## src/rtl/scorer_mp.sv

```systemverilog
// scorer_mp: multi-player key-press grader with streak multiplier and saturating score accumulators
module scorer_mp #(
  parameter int unsigned N_PLAYERS   = 2,
  parameter int unsigned N_LANES     = 4,
  parameter int unsigned NOTE_W      = 360,
  parameter int unsigned WIN_W       = 14,
  parameter int unsigned INC_W       = 8,
  parameter int unsigned SCORE_W     = 16,
  parameter int unsigned STREAK_W    = 8,
  parameter int unsigned STREAK_STEP = 8,
  parameter int unsigned MULT_MAX    = 4
) (
  input  logic                            Clk,
  input  logic                            Reset_n,
  input  logic                            clear,
  input  logic [N_PLAYERS-1:0]            enable,
  input  logic [N_PLAYERS*N_LANES-1:0]    keyTrack,
  input  logic [N_LANES*NOTE_W-1:0]       n_reg,
  output logic [N_PLAYERS*INC_W-1:0]      inc,
  output logic [N_PLAYERS-1:0]            ld,
  output logic [N_PLAYERS-1:0]            miss,
  output logic [N_PLAYERS*SCORE_W-1:0]    score,
  output logic [N_PLAYERS*STREAK_W-1:0]   streak,
  output logic [N_PLAYERS*3-1:0]          mult
);

  localparam int unsigned KEY_W  = N_PLAYERS * N_LANES;
  localparam int unsigned K_W    = $clog2(WIN_W + 1);
  localparam int unsigned BASE_W = $clog2(N_LANES * WIN_W + 1);
  localparam int unsigned HIT_W  = $clog2(N_LANES + 1);
  localparam int unsigned PROD_W = BASE_W + 3;
  localparam int unsigned SUM_W  = SCORE_W + 1;
  localparam int unsigned STK_W  = STREAK_W + 1;

  // Only the hit window at the top of each note register is graded
  logic w_unused_notes;
  assign w_unused_notes = ^n_reg;

  logic [WIN_W-1:0] w_win [N_LANES];
  logic [K_W-1:0]   w_k   [N_LANES];

  for (genvar l = 0; l < N_LANES; l++) begin : g_win
    assign w_win[l] = n_reg[l*NOTE_W + NOTE_W - 1 -: WIN_W];
  end

  // Lane value: one-hot window bit i grades as i+1, anything else grades as 0
  always_comb begin
    for (int l = 0; l < N_LANES; l++) begin
      w_k[l] = '0;
      if ((w_win[l] != '0) && ((w_win[l] & (w_win[l] - WIN_W'(1))) == '0)) begin
        for (int i = 0; i < WIN_W; i++) begin
          if (w_win[l][i]) w_k[l] = K_W'(i + 1);
        end
      end
    end
  end

  logic [KEY_W-1:0] r_delayed;
  logic [KEY_W-1:0] r_rose;
  logic [KEY_W-1:0] w_en_exp;
  logic             r_armed;

  // Per-player enable fanned out to that player's lanes
  always_comb begin
    w_en_exp = '0;
    for (int p = 0; p < N_PLAYERS; p++) begin
      for (int l = 0; l < N_LANES; l++) begin
        w_en_exp[p*N_LANES + l] = enable[p];
      end
    end
  end

  // Edge detect; the first edge after reset only primes delayed so keys held through reset stay silent
  always_ff @(posedge Clk or negedge Reset_n) begin
    if (!Reset_n) begin
      r_delayed <= '0;
      r_rose    <= '0;
      r_armed   <= 1'b0;
    end else begin
      r_delayed <= keyTrack;
      r_armed   <= 1'b1;
      if (clear || !r_armed) r_rose <= '0;
      else                   r_rose <= keyTrack & ~r_delayed & w_en_exp;
    end
  end

  for (genvar p = 0; p < N_PLAYERS; p++) begin : g_player
    logic [INC_W-1:0]    r_inc;
    logic                r_ld;
    logic                r_miss;
    logic [SCORE_W-1:0]  r_score;
    logic [STREAK_W-1:0] r_streak;
    logic [2:0]          r_mult;

    logic [N_LANES-1:0]  w_rose;
    logic [BASE_W-1:0]   w_base;
    logic [HIT_W-1:0]    w_hits;
    logic                w_anymiss;
    logic [PROD_W-1:0]   w_prod;
    logic [INC_W-1:0]    w_inc;
    logic [SUM_W-1:0]    w_sum;
    logic [SCORE_W-1:0]  w_score;
    logic [STK_W-1:0]    w_ssum;
    logic [STREAK_W-1:0] w_streak;
    int unsigned         w_mult_full;
    logic [2:0]          w_mult;

    assign w_rose = r_rose[p*N_LANES +: N_LANES];

    // Grade this player's presses; hits score at the pre-update multiplier even alongside a miss
    always_comb begin
      w_base    = '0;
      w_hits    = '0;
      w_anymiss = 1'b0;
      for (int l = 0; l < N_LANES; l++) begin
        if (w_rose[l]) begin
          if (w_k[l] != '0) begin
            w_base = w_base + BASE_W'(w_k[l]);
            w_hits = w_hits + HIT_W'(1);
          end else begin
            w_anymiss = 1'b1;
          end
        end
      end
      w_prod = PROD_W'(w_base) * PROD_W'(r_mult);
      if ((w_prod >> INC_W) != '0) w_inc = '1;
      else                         w_inc = INC_W'(w_prod);
      w_sum   = {1'b0, r_score} + SUM_W'(w_inc);
      w_score = w_sum[SUM_W-1] ? '1 : w_sum[SCORE_W-1:0];
      w_ssum  = {1'b0, r_streak} + STK_W'(w_hits);
      if (w_anymiss)              w_streak = '0;
      else if (w_ssum[STK_W-1])   w_streak = '1;
      else                        w_streak = w_ssum[STREAK_W-1:0];
      w_mult_full = 1 + (32'(w_streak) / STREAK_STEP);
      w_mult = (w_mult_full > MULT_MAX) ? 3'(MULT_MAX) : 3'(w_mult_full);
    end

    // Event outputs and accumulators; mult is kept in step with the registered streak
    always_ff @(posedge Clk or negedge Reset_n) begin
      if (!Reset_n) begin
        r_inc    <= '0;
        r_ld     <= 1'b0;
        r_miss   <= 1'b0;
        r_score  <= '0;
        r_streak <= '0;
        r_mult   <= 3'd1;
      end else if (clear) begin
        r_inc    <= '0;
        r_ld     <= 1'b0;
        r_miss   <= 1'b0;
        r_score  <= '0;
        r_streak <= '0;
        r_mult   <= 3'd1;
      end else begin
        r_inc    <= w_inc;
        r_ld     <= |w_rose;
        r_miss   <= w_anymiss;
        r_score  <= w_score;
        r_streak <= w_streak;
        r_mult   <= w_mult;
      end
    end

    assign inc[p*INC_W +: INC_W]          = r_inc;
    assign ld[p]                          = r_ld;
    assign miss[p]                        = r_miss;
    assign score[p*SCORE_W +: SCORE_W]    = r_score;
    assign streak[p*STREAK_W +: STREAK_W] = r_streak;
    assign mult[p*3 +: 3]                 = r_mult;
  end

endmodule

```

## config.mk

```make
export PLATFORM = ihp-sg13g2
export DESIGN_NAME = scorer_mp
export DESIGN_NICKNAME = d
export VERILOG_FILES = /design/src/rtl/scorer_mp.sv
export SDC_FILE = /design/constraint.sdc
export NUM_CORES = 1
export LEC_CHECK = 0
export BUFFER_PORTS_ARGS = -buffer_cell sg13g2_buf_4
export CORE_AREA = 35 35 483 486
export DETAILED_ROUTE_END_ITERATION = 16
export DIE_AREA = 0 0 518 521
export GPL_TIMING_DRIVEN = 0
export PLACE_DENSITY = 0.41
export SYNTH_ARGS = -nofsm -noshare
export SYNTH_HDL_FRONTEND = slang
export SYNTH_SLANG_ARGS = --single-unit
```

## constraint.sdc

```tcl
create_clock -name Clk -period 21.6 [get_ports Clk]
set_input_delay 6.48 -clock Clk [delete_from_list [all_inputs] [get_ports Clk]]
set_output_delay 6.48 -clock Clk [all_outputs]
set_load 0.05 [all_outputs]
```

Yosys cells after proc, flatten, opt, wreduce, memory -nomap -nowiden
Index checks and enable logic that the tools add are counted.

storage, ports and cells
  register bits after elaboration = 91
  word-level logic and storage cells = 196

operators by class
  $add $sub $neg = 22
  multipliers = 2
  order comparisons = 2
  muxes and demuxes = 128
  bitwise logic cells = 7
  reductions and logical operators = 20

operators by type and width
  kind                   count
  $mux 4                 57
  $mux 8                 11
  $mux 6                 13
  $mux 16                4
  $and 14x14->14         4
  $logic_not 14->1       4
  $reduce_bool 14->1     4
  $sub 14x1->14 const B  4
  $mux 3                 17
  $add 6x4->6            6
  $add 16x8->17          2
  $mux 1                 25
  $add 3x1->3 const B    6
  $add 8x3->9            2
  $mul 6x3->9            2
  $and 8x8->8            2
  $reduce_bool 4->1      4
  $add 1x5->6 const A    2
  $gt 6x3->1 const B     2
  $not 8->8              1
  $reduce_or 4->1        2
  $logic_and 1x1->1      4
  $mux 2                 1
  $logic_not 1->1        1
  $logic_or 1x1->1       1

Depth between registers and ports, before layout
Gate-level depths: netlist (run 1).

  word-level depth = 34
  depth in mapped cells = 44

Least setup slack after synthesis (run 1)
OpenSTA, ideal clock, no wires.

  kind = input port to flip-flop
  start = in n_reg[353]
  end = reg g_player[1].r_score[0]
  library setup time = 0.129 ns
  data arrival time = 11.152 ns
  required time = 21.471 ns
  setup slack = 10.320 ns
  stages = 43
  buffers on the path = 17
  cell sequence = buf_2 -> nor4_2 -> and3_2 -> a22oi_1 -> buf_4 -> a221oi_1 -> buf_4 -> nand4_1 -> xor2_1 -> or4_1 -> a21o_2 -> buf_8 -> and2_1 -> buf_2 -> a221oi_1 -> buf_4 -> a221oi_1 -> buf_2 -> (+7 left out) -> o21ai_1 -> a21o_1 -> buf_2 -> a21oi_1 -> or4_1 -> buf_4 -> buf_8 -> and2_1 -> buf_2 -> o21ai_1 -> nand4_1 -> buf_4 -> a221oi_1 -> o21ai_1 -> buf_4 -> or2_1 -> buf_8 -> o21ai_1

between the ends
  word-level cells in the longest chain between the ends = 25

RTL lines
  item                                                                   line  text
  start, declared                                                        18    input logic [N_LANES*NOTE_W-1:0] n_reg,
  parallel branches: the longest is 7 deep, another holds $sub 14x1->14  n/a
  $mux 4 (*)                                                             50    if ((w_win[l] != '0) && ((w_win[l] & (w_win[l] - WIN_W'(1))) == '0)) begin
  $reduce_bool 4->1                                                      117   if (w_k[l] != '0) begin
  $mux 4 (*)                                                             117
  $mux 6 (*)                                                             116   if (w_rose[l]) begin
  $add 6x4->6                                                            118   w_base = w_base + BASE_W'(w_k[l]);
  $mux 6                                                                 117
  $mux 6 (*)                                                             116
  (+3 left out)                                                          n/a
  $add 6x4->6                                                            118
  $mux 6                                                                 117
  $mux 6 (*)                                                             116
  $mul 6x3->9 (*)                                                        125   w_prod = PROD_W'(w_base) * PROD_W'(r_mult);
  $mux 8 (*)                                                             126   if ((w_prod >> INC_W) != '0) w_inc = '1;
  $add 16x8->17 (*)                                                      128   w_sum = {1'b0, r_score} + SUM_W'(w_inc);
  $mux 16 (*)                                                            129   w_score = w_sum[SUM_W-1] ? '1 : w_sum[SCORE_W-1:0];
  $mux 16 (*)                                                            147   end else if (clear) begin
  end signal, assigned                                                   158   r_score <= w_score;
  end, declared                                                          91    logic [SCORE_W-1:0] r_score;

Mark *: on every way between the ends.

Worst setup path after layout (run 1)
  start = in n_reg[1079]
  end = reg g_player[1].r_score[1]

between the ends
  word-level cells in the longest chain between the ends = 16

RTL lines
  item                                              line
  $sub 14x1->14                                     50
  $and 14x14->14                                    50
  $logic_not 14->1                                  50
  $logic_and 1x1->1                                 50
  $mux 4 (*)                                        50
  $add 6x4->6 or $reduce_bool 4->1 (tied branches)  118, 117
  $mux 6 (*)                                        117
  $mux 6 (*)                                        116
  $add 6x4->6                                       118
  $mux 6                                            117
  $mux 6 (*)                                        116
  $mul 6x3->9 (*)                                   125
  $mux 8 (*)                                        126
  $add 16x8->17 (*)                                 128
  $mux 16 (*)                                       129
  $mux 16 (*)                                       147

Every way passes the cells marked *; elsewhere a longest branch is shown, timed or not.

==> results of run 1 <==
[per-stage QoR]
stage	power [W]	hold slack, ns	util
2_1_floorplan	0.000252	0.222	-
3_3_place_gp	0.000265	0.227	0.113
3_5_place_dp	0.000267	0.228	0.116
4_1_cts	0.000445	0.235	0.120
5_1_grt	0.000456	0.246	0.120
6_report	0.000448	0.234	0.120
[synth_stat cells]
master    count
or4_1        16
nor2_1      180
nor4_2       16
nand2_1     151
nand4_1      36
dfrbpq_1     91
or2_1        43
and3_1       24
buf_2        50
nand2_2       4
or3_2         1
nand3b_1     19
nand2b_1     42
or3_1        11
xnor2_1      70
xor2_1       22
nor3_2       10
nor2_2        2
and3_2        1
buf_8        12
a21o_1       54
tiehi         1
a221oi_1     50
a22oi_1      29
o21ai_1     156
mux2_1       14
and2_1       65
inv_1        82
buf_16        1
buf_1       181
nor2b_1      25
and4_1       12
nor4_1       37
a21oi_1     127
mux4_1        1
a21o_2        3
a21oi_2       3
nor3_1       92
nand3_1      67
buf_4        28
[worst paths after layout]
check	to	cells past startpoint
worst min register to register	r_rose[0]$_DFF_PN0_	1
max in group asynchronous	r_delayed[7]$_DFF_PN0_	6
worst max-delay path	g_player[1].r_score[1]$_DFF_PN0_	43
worst min-delay path	r_rose[0]$_DFF_PN0_	1
min in group asynchronous	g_player[0].r_score[3]$_DFF_PN0_	2
worst max register to register	g_player[1].r_score[1]$_DFF_PN0_	40
[kinds of logic (layout without fill, tap and decap cells)]
family	count (synthesis)	in the layout
simple gates	854	854
compound gates	422	422
buf+inv	354	537
xor+xnor	92	92
flops	91	91
mux	15	15
other cells	1	1
[where the power goes]
group / total [W] / switching [W] / internal, W
Clock: 0.000184 / 0.0000591 / 0.000114
Combinational: 0.0000350 / 0.0000227 / 0.0000120
Sequential: 0.000229 / 0.000000217 / 0.000229
Total: 0.000448 / 0.0000821 / 0.000355
[flip-flops by register name (all words and copies together) (netlist names)]
signal and cells:
g_player.r_streak 16, r_armed 1, g_player.r_ld 2, g_player.r_score 32
g_player.r_mult 6, g_player.r_inc 16, g_player.r_miss 2, r_rose 8
r_delayed 8
[routing by layer]
metal   up-vias  GRT usage
Metal5        -          0
Metal4        0    0.00105
Metal3      184     0.0563
Metal2     6093     0.0761
Metal1     6661          -
[critical path, delay by kind of cell]
family | cells | cell delay, ns
buffers and inverters | 19 | 2.45
and+or+nand+nor | 12 | 2.06
AOI/OAI and AO/OA | 11 | 1.65
xor gates and xnor gates | 1 | 0.14
[layout make-up]
| cell class | instances | share of cell area |
|---|---|---|
| clock inverter | 5 | 0.00114 |
| buffer | 272 | 0.104 |
| clock buffer | 17 | 0.0322 |
| tie | 1 | 0.000303 |
| timing repair buffer | 161 | 0.0760 |
| inverter | 82 | 0.0186 |
| multi-input combinational | 1383 | 0.581 |
| sequential | 91 | 0.186 |
==> flow_metrics.tcl, run 1 <==
set metrics [dict create \
    fin_worst_skew_ns 0.0133 \
    critical_path_class "in -> reg" \
    slew_viol_final 0 \
    io_buffers 90 \
    synth_nets 3282 \
    routed.top_layer "Metal4" \
    setup_ws_ns 8.89 \
    crit_path_frequent_cell "buf_1" \
    synth_cell_types 40 \
    drt_wl_total_mm 69.7 \
    drcViolationCount 0 \
    io_pins 1527 \
    wl_metal2_mm 35.5 \
    place.gp.congestion 0.492 \
    synthToLayoutAreaGrowth_pct 12.3 \
    synthSimpleGateAreaFrac 0.371 \
    cellLeakagePower_nw 11000 \
    antenna_found_initial 0 \
    placed_cells 1990 \
    final_common_cell "buf_1" \
    hold_viol 0 \
    cts.htree.levels 4 \
    path_max_fanout 8 \
    grt_start_max_net_pins 17 \
    synthTopCellsByArea "dfrbpq_1 (21%), o21ai_1 (6.6%), buf_1 (6.2%), nor2_1 (6.1%), a21oi_1 (5.4%)" \
    clk_latency_ns 0.23 \
    grtUsageTotal 0.0330 \
    ys_warn_count 1 \
    drtPass1Iterations 5 \
    clkTransAtPathRegs_ns 0.03 \
    synth_compound_area_frac 0.205 \
    postCtsSetupBuffers 0 \
    startpoint_type "input port" \
    slew_headroom 0.731 \
    tritoncts "built" \
    core_area_mm2 0.200 \
    placed_area_mm2 0.0232 \
    critPathSlowestCell "nor3_1" \
    yosysTopAreaCell "dfrbpq_1" \
    layout_common_cells "buf_1 (252), nor2_1 (180), o21ai_1 (156)" \
    place_ws_ns 8.61 \
    design_area_mm2 0.0240 \
    ys_ff_latch 91 \
    setup_viol 0 \
    finalCriticalPeriod_ns 12.71 \
    violations "max-fanout violations" \
    hold_path.class "reg -> reg" \
    fanout_violations 1 \
    row_count 118 \
    r2r_start "r_rose[4]$_DFF_PN0_" \
    clockBufferDepth 2 \
    worst_pin_slew_ns 0.674 \
    end_kind "flip-flop" \
    min_from "r_delayed[0]$_DFF_PN0_" \
    max_cap_violations 0 \
    dp_hpwl_mm 59.7 \
    drive_gt1_frac 0.118 \
    cp-startpoint "n_reg[1079]" \
    ant_nets 0 \
    final_nets 3462 \
    rsz0062_at_grt "no" \
    hold_buffers 0 \
    rrSetupSlack_ns 15.96 \
    synthMuxAreaShare 0.0137 \
    routed_via_density 6.43 \
    regArea_mm2 0.00446 \
    start_util 0.107 \
    cts_sinks 91 \
    cts_buffers 17 \
    tapCellCount 0 \
    fmax_mhz 78.7 \
    cp.required_ns 21.68 \
    finalNonFillerCells 2012 \
    dieArea_mm2 0.270 \
    yosysSeqAreaShare 0.209 \
    vias 12938 \
    synth_cells 1829 \
    wire_per_inst_um 34.6 \
    power.density_mw_per_mm2 18.7 \
    clock-root-buffer "buf_16" \
    grt_overflow_total 0 \
    cp.arrival_ns 12.79 \
    synth_area_per_cell_um2 11.7 \
    fillers 15118 \
    tns_ns 0 \
    ir_drop_uv 1140 \
    n_antenna_cell 0 \
    grt_first_pass_wirelength_mm 102 \
    fp.dieH_um 521 \
    die_w_um 518 \
    status "finished, violations left" \
    post-route-period-util 0.588 \
    metal4_length_mm 1.55 \
    synthXorXnorAreaFrac 0.0626 \
    cp_slowest_stage_delay_ns 0.54 \
    wl_metal3_mm 32.7 \
    dr.first_iter.drc_count 610 \
    first_global_vias 13282 \
    yosysTopAreaCellShare 0.209 \
    synth_area_mm2 0.0213 \
    synth_comb_area_leader "simple AND/OR/NAND/NOR gates" \
    multi_input_area_mm2 0.0139 \
    cts_resized 0 \
]
Power figures use the tool's default switching activity.
==> run 2: changes to the inputs <==
--- a/config.mk
+++ b/config.mk
@@ -6,9 +6,9 @@
 export NUM_CORES = 1
 export LEC_CHECK = 0
 export BUFFER_PORTS_ARGS = -buffer_cell sg13g2_buf_4
-export CORE_AREA = 35 35 483 486
+export CORE_AREA = 35 35 489 492
 export DETAILED_ROUTE_END_ITERATION = 16
-export DIE_AREA = 0 0 518 521
+export DIE_AREA = 0 0 524 527
 export GPL_TIMING_DRIVEN = 0
 export PLACE_DENSITY = 0.41
 export SYNTH_ARGS = -nofsm -noshare
==> constraint.sdc (replaced) <==
create_clock -name Clk -period 11 [get_ports Clk]
set_input_delay 3.3 -clock Clk [delete_from_list [all_inputs] [get_ports Clk]]
set_output_delay 3.3 -clock Clk [all_outputs]
set_load 0.05 [all_outputs]
==> run 2 against run 1 <==
  * The run still ends with max-fanout violations unresolved
  * Sequential cell count is the same
  * Power grew 94%
  * First-iteration DRC count grew 14%
  * Routed wire length grew 0.52%
  * Global-route usage shrank 0.058 points
  * Clock power grew 91%
  * Worst setup slack lost 7.3 ns
  * Sequential power grew 97%
  * Non-clock buffer count is the same
  * Clock skew is essentially flat
  * Hold slack is essentially flat
  * Largest cell class unchanged
==> flow_metrics.tcl, run 2 (same netlist as run 1, synthesis figures left out) <==
set metrics [dict create \
    status "finished, violations left" \
    violations "max-fanout violations" \
    utilization 0.116 \
    cts_buffers 17 \
    ant_nets 0 \
    slew_viol_final 0 \
    drcViolationCount 0 \
    fillers 15626 \
    io_buffers 90 \
    start_util 0.104 \
    dp_hpwl_mm 59.9 \
    setup_viol 0 \
    grtUsageTotal 0.0324 \
    clockBufferDepth 2 \
    slew_headroom 0.751 \
    drtPass1Iterations 5 \
    final_nets 3462 \
    critPathSlowestCell "a221oi_1" \
    cp_slowest_stage_delay_ns 0.26 \
    vias 12966 \
    cp.arrival_ns 9.55 \
    r2r_start "r_rose[0]$_DFF_PN0_" \
    synthToLayoutAreaGrowth_pct 12.3 \
    wire_per_inst_um 34.8 \
    drive_gt1_frac 0.118 \
    critical_path_class "in -> reg" \
    cp.required_ns 11.09 \
    setup_ws_ns 1.54 \
    max_cap_violations 0 \
    rsz0062_at_grt "no" \
    r2r-end "g_player[0].r_score[6]$_DFF_PN0_" \
    cts_sinks 91 \
    dr.first_iter.drc_count 695 \
    fin_worst_skew_ns 0.0134 \
    clkTransAtPathRegs_ns 0.03 \
    postCtsSetupBuffers 0 \
    cts.htree.levels 4 \
    fmax_mhz 106 \
    tapCellCount 0 \
    cellLeakagePower_nw 11400 \
    place_ws_ns 1.16 \
    largest_reg_flops 32 \
    fanout_violations 1 \
    die_w_um 524 \
    r2r_cells 36 \
    tritoncts "built" \
    holdPathStages 1 \
    multi_input_area_mm2 0.0139 \
    hold_path.class "reg -> reg" \
    n_antenna_cell 0 \
    grt_overflow_total 0 \
    power.density_mw_per_mm2 36.3 \
    holdPathEnd "r_rose[5]$_DFF_PN0_" \
    clk_latency_ns 0.23 \
    worst_pin_slew_ns 0.625 \
    antenna_found_initial 0 \
    cts_resized 0 \
    rrSetupSlack_ns 5.34 \
    grt_first_pass_wirelength_mm 102 \
    reg_top3 "g_player.r_score x32, g_player.r_inc x16, g_player.r_streak x16" \
    post-route-period-util 0.860 \
    regMostFlops "g_player.r_score" \
    dieArea_mm2 0.276 \
    startpoint_type "input port" \
    crit_path_frequent_cell "buf_1" \
    ir_drop_uv 1500 \
    grt_start_max_net_pins 17 \
    io_pins 1527 \
    finalCriticalPeriod_ns 9.46 \
    routed_via_density 6.44 \
    first_global_vias 13436 \
    hold_viol 0 \
    tns_ns 0 \
    path_max_fanout 8 \
    regArea_mm2 0.00446 \
    clock-root-buffer "buf_16" \
    core_area_mm2 0.206 \
    min_from "r_delayed[5]$_DFF_PN0_" \
    place.gp.congestion 0.493 \
    hold_buffers 0 \
    final_common_cell "buf_1" \
    drt_wl_total_mm 70.1 \
    layout_common_cells "buf_1 (252), nor2_1 (180), o21ai_1 (156)" \
    end_kind "flip-flop" \
    fp.dieH_um 527 \
    row_count 120 \
]
[run 2: worst max-delay path: cells and delay by family]
family          cells  cell delay (ns)
compound gates     11             1.71
xor+xnor            1             0.14
buf+inv            20             2.52
simple gates       14             1.89
[run 2: area by class of cell]
type / instances / share of cell area
multi-input cells: 1383 / 0.581
inverters: 82 / 0.0186
flip-flops and latches: 91 / 0.186
clock buffers: 17 / 0.0322
plain buffers: 272 / 0.104
clock inverters: 5 / 0.00114
tie cells: 1 / 0.000303
repair buffers: 161 / 0.0760
[run 2: per-layer routing]
metal / global-route usage / part of all wire / wire length (um)
Metal4: 0.000605 / 0.024 / 1680
Metal2: 0.0746 / 0.51 / 35500
Metal5: 0 / 0 / 0
Metal3: 0.0558 / 0.47 / 32900
[run 2: through the flow]
step	total power (W)	cell area, um^2	std cells	hold WS (ns)
2_1_floorplan	0.000495	21300	1829	0.222
3_5_place_dp	0.000524	23200	1990	0.227
4_1_cts	0.000872	24000	2012	0.234
5_1_grt	0.000892	24000	2012	0.245
6_report	0.000870	24000	2012	0.234
3_3_place_gp	0.000521	22700	1919	0.228
[run 2: how the worst max path moves through the flow]
| stage | start | end | slack (ns) | cells after the start |
|---|---|---|---|---|
| after floorplan | n_reg[353] | g_player[1].r_score[0]$_DFF_PN0_ | 2.90 | 43 |
| after global placement | n_reg[1079] | g_player[1].r_score[1]$_DFF_PN0_ | 1.66 | 41 |
| after detailed placement | n_reg[1079] | g_player[1].r_score[1]$_DFF_PN0_ | 1.16 | 43 |
| after CTS | n_reg[1079] | g_player[1].r_score[1]$_DFF_PN0_ | 1.39 | 43 |
| after global routing | n_reg[1079] | g_player[1].r_score[1]$_DFF_PN0_ | 0.87 | 42 |
| final | n_reg[359] | g_player[1].r_score[1]$_DFF_PN0_ | 1.54 | 46 |
[run 2: power breakdown]
| group | internal [W] | total [W] | switching, W |
|---|---|---|---|
| Sequential | 0.000450 | 0.000450 | 0.000000421 |
| Clock | 0.000224 | 0.000351 | 0.000116 |
| Combinational | 0.0000237 | 0.0000688 | 0.0000449 |
| Total | 0.000698 | 0.000870 | 0.000161 |
==> run 3: changes to the inputs <==
--- a/config.mk
+++ b/config.mk
@@ -5,10 +5,10 @@
 export SDC_FILE = /design/constraint.sdc
 export NUM_CORES = 1
 export LEC_CHECK = 0
-export BUFFER_PORTS_ARGS = -buffer_cell sg13g2_buf_4
-export CORE_AREA = 35 35 489 492
+export BUFFER_PORTS_ARGS = -buffer_cell sg13g2_buf_2
+export CORE_AREA = 35 35 483 486
 export DETAILED_ROUTE_END_ITERATION = 16
-export DIE_AREA = 0 0 524 527
+export DIE_AREA = 0 0 518 521
 export GPL_TIMING_DRIVEN = 0
 export PLACE_DENSITY = 0.41
 export SYNTH_ARGS = -nofsm -noshare
==> constraint.sdc (replaced) <==
create_clock -name Clk -period 10.3 [get_ports Clk]
set_input_delay 3.09 -clock Clk [delete_from_list [all_inputs] [get_ports Clk]]
set_output_delay 3.09 -clock Clk [all_outputs]
set_load 0.05 [all_outputs]
==> run 3 against run 2 <==
  * The run still ends with max-fanout violations unresolved
  * Routed wire length down 0.74%
  * First-iteration DRC count up 9.6%
  * Global-route usage about the same
  * Clock skew increased by 0.0020 ns
  * Sequential share of layout area is 0.39 points higher
  * Count of clock-buffer cells in the layout is the same
  * Non-clock buffer count stayed put
  * Worst setup slack worse by 0.54 ns
  * Cell count unchanged
  * Power rose by 6.6%
  * Combinational power increased by 4.1%
  * Critical path type unchanged
==> flow_metrics.tcl, run 3 (same netlist as run 1, synthesis figures left out) <==
set metrics [dict create \
    clock-root-buffer "buf_16" \
    metal4_length_mm 1.06 \
    synthToLayoutAreaGrowth_pct 9.98 \
    fin_worst_skew_ns 0.0154 \
    rrSetupSlack_ns 4.61 \
    drtPass1Iterations 5 \
    tns_ns 0 \
    critical_path_class "in -> reg" \
    end_kind "flip-flop" \
    min_from "r_delayed[4]$_DFF_PN0_" \
    cp_slowest_stage_delay_ns 0.25 \
    row_count 118 \
    power.density_mw_per_mm2 39.5 \
    n_antenna_cell 0 \
    antenna_found_initial 0 \
    cp.arrival_ns 9.38 \
    worst_pin_slew_ns 0.622 \
    slew_headroom 0.752 \
    routed_via_density 6.43 \
    tapCellCount 0 \
    core_area_mm2 0.200 \
    critPathSlowestCell "a221oi_1" \
    fanout_violations 1 \
    regMostFlops "g_player.r_score" \
    final_common_cell "buf_1" \
    fmax_mhz 108 \
    largest_reg_flops 32 \
    cellLeakagePower_nw 11000 \
    grt_first_pass_wirelength_mm 101 \
    hold_path.class "reg -> reg" \
    layout_common_cells "buf_1 (252), nor2_1 (180), o21ai_1 (156)" \
    violations "max-fanout violations" \
    cp.required_ns 10.39 \
    wl_metal3_mm 32.8 \
    holdPathEnd "r_rose[4]$_DFF_PN0_" \
    clkTransAtPathRegs_ns 0.03 \
    grtUsageTotal 0.0328 \
    wire_per_inst_um 34.6 \
    cts_sinks 91 \
    fp.dieH_um 521 \
    ir_drop_uv 1080 \
    clk_latency_ns 0.23 \
    vias 12946 \
    dieArea_mm2 0.270 \
    postCtsSetupBuffers 0 \
    max_cap_violations 0 \
    holdPathStages 1 \
    start_util 0.107 \
    drive_gt1_frac 0.118 \
    final_nets 3462 \
    cts.htree.levels 4 \
    tritoncts "built" \
    status "finished, violations left" \
    startpoint_type "input port" \
    hold_buffers 0 \
    finalNonFillerCells 2012 \
    cpLargestDelayFamily "buffers and inverters" \
    grt_overflow_total 0 \
    dr.first_iter.drc_count 762 \
    post-route-period-util 0.902 \
    grt_start_max_net_pins 17 \
    io_pins 1527 \
    placed_cells 1990 \
    r2r_cells 41 \
    cts_resized 0 \
    utilization 0.118 \
    slew_viol_final 0 \
    rsz0062_at_grt "no" \
    first_global_vias 13270 \
    path_max_fanout 8 \
    die_w_um 518 \
    setup_viol 0 \
    r2r_start "r_rose[6]$_DFF_PN0_" \
    io_buffers 90 \
    ant_nets 0 \
    setup_ws_ns 1.01 \
    critPathBufInv 19 \
    wl_metal2_mm 35.7 \
    place.gp.congestion 0.493 \
    hold_viol 0 \
    fillers 15167 \
    dp_hpwl_mm 59.5 \
    power_w 0.000927 \
    clockBufferDepth 2 \
    drt_wl_total_mm 69.5 \
    reg_top3 "g_player.r_score x32, g_player.r_inc x16, g_player.r_streak x16" \
    drcViolationCount 0 \
    crit_path_frequent_cell "buf_1" \
    cts_buffers 17 \
    finalCriticalPeriod_ns 9.29 \
    r2r-end "g_player[1].r_score[1]$_DFF_PN0_" \
    place_ws_ns 0.660 \
]
==> run 3: cell types whose count changed in the layout (fill, tap and decap cells not counted) <==
cell	delta
buf_2	+90
buf_4	-90
==> run 3: layer usage <==
metal | share of wire | up-vias | global-route usage
Metal5 | 0 | - | 0
Metal4 | 0.015 | 0 | 0.000485
Metal3 | 0.47 | 190 | 0.0562
Metal2 | 0.51 | 6114 | 0.0762
Metal1 | - | 6642 | -
==> run 3: how the worst max path moves through the flow <==
| stage | slack [ns] | startpoint | endpoint | cells after the start |
|---|---|---|---|---|
| 2_1_floorplan | 2.41 | n_reg[353] | g_player[1].r_score[0]$_DFF_PN0_ | 43 |
| 3_3_place_gp | 1.16 | n_reg[1079] | g_player[1].r_score[4]$_DFF_PN0_ | 41 |
| 3_5_place_dp | 0.66 | n_reg[1079] | g_player[1].r_score[1]$_DFF_PN0_ | 42 |
| 4_1_cts | 0.90 | n_reg[1079] | g_player[1].r_score[2]$_DFF_PN0_ | 42 |
| 5_1_grt | 0.38 | n_reg[1079] | g_player[1].r_score[2]$_DFF_PN0_ | 42 |
| 6_report | 1.01 | n_reg[357] | g_player[1].r_score[1]$_DFF_PN0_ | 45 |
==> run 3: cell type report <==
type | instances | area (um^2) | share of cell area
inverter | 82 | 446 | 0.0190
clock buffer | 17 | 771 | 0.0328
clock inverter | 5 | 27.2 | 0.00116
sequential | 91 | 4460 | 0.190
tie | 1 | 7.26 | 0.000309
multi-input combinational | 1383 | 13900 | 0.593
timing repair buffer | 161 | 1330 | 0.0567
buffer | 272 | 2500 | 0.107
==> run 3: per-stage QoR <==
step | hold WS [ns] | area (um^2)
global route | 0.245 | 23500
global placement | 0.228 | 22200
finish | 0.235 | 23500
detailed placement | 0.225 | 22700
floorplan | 0.222 | 21300
CTS | 0.233 | 23500
==> run 3: power by group <==
part | total (W) | internal [W] | switching (W)
clock | 0.000375 | 0.000240 | 0.000125
combinational | 0.0000716 | 0.0000237 | 0.0000476
sequential | 0.000481 | 0.000480 | 0.000000449
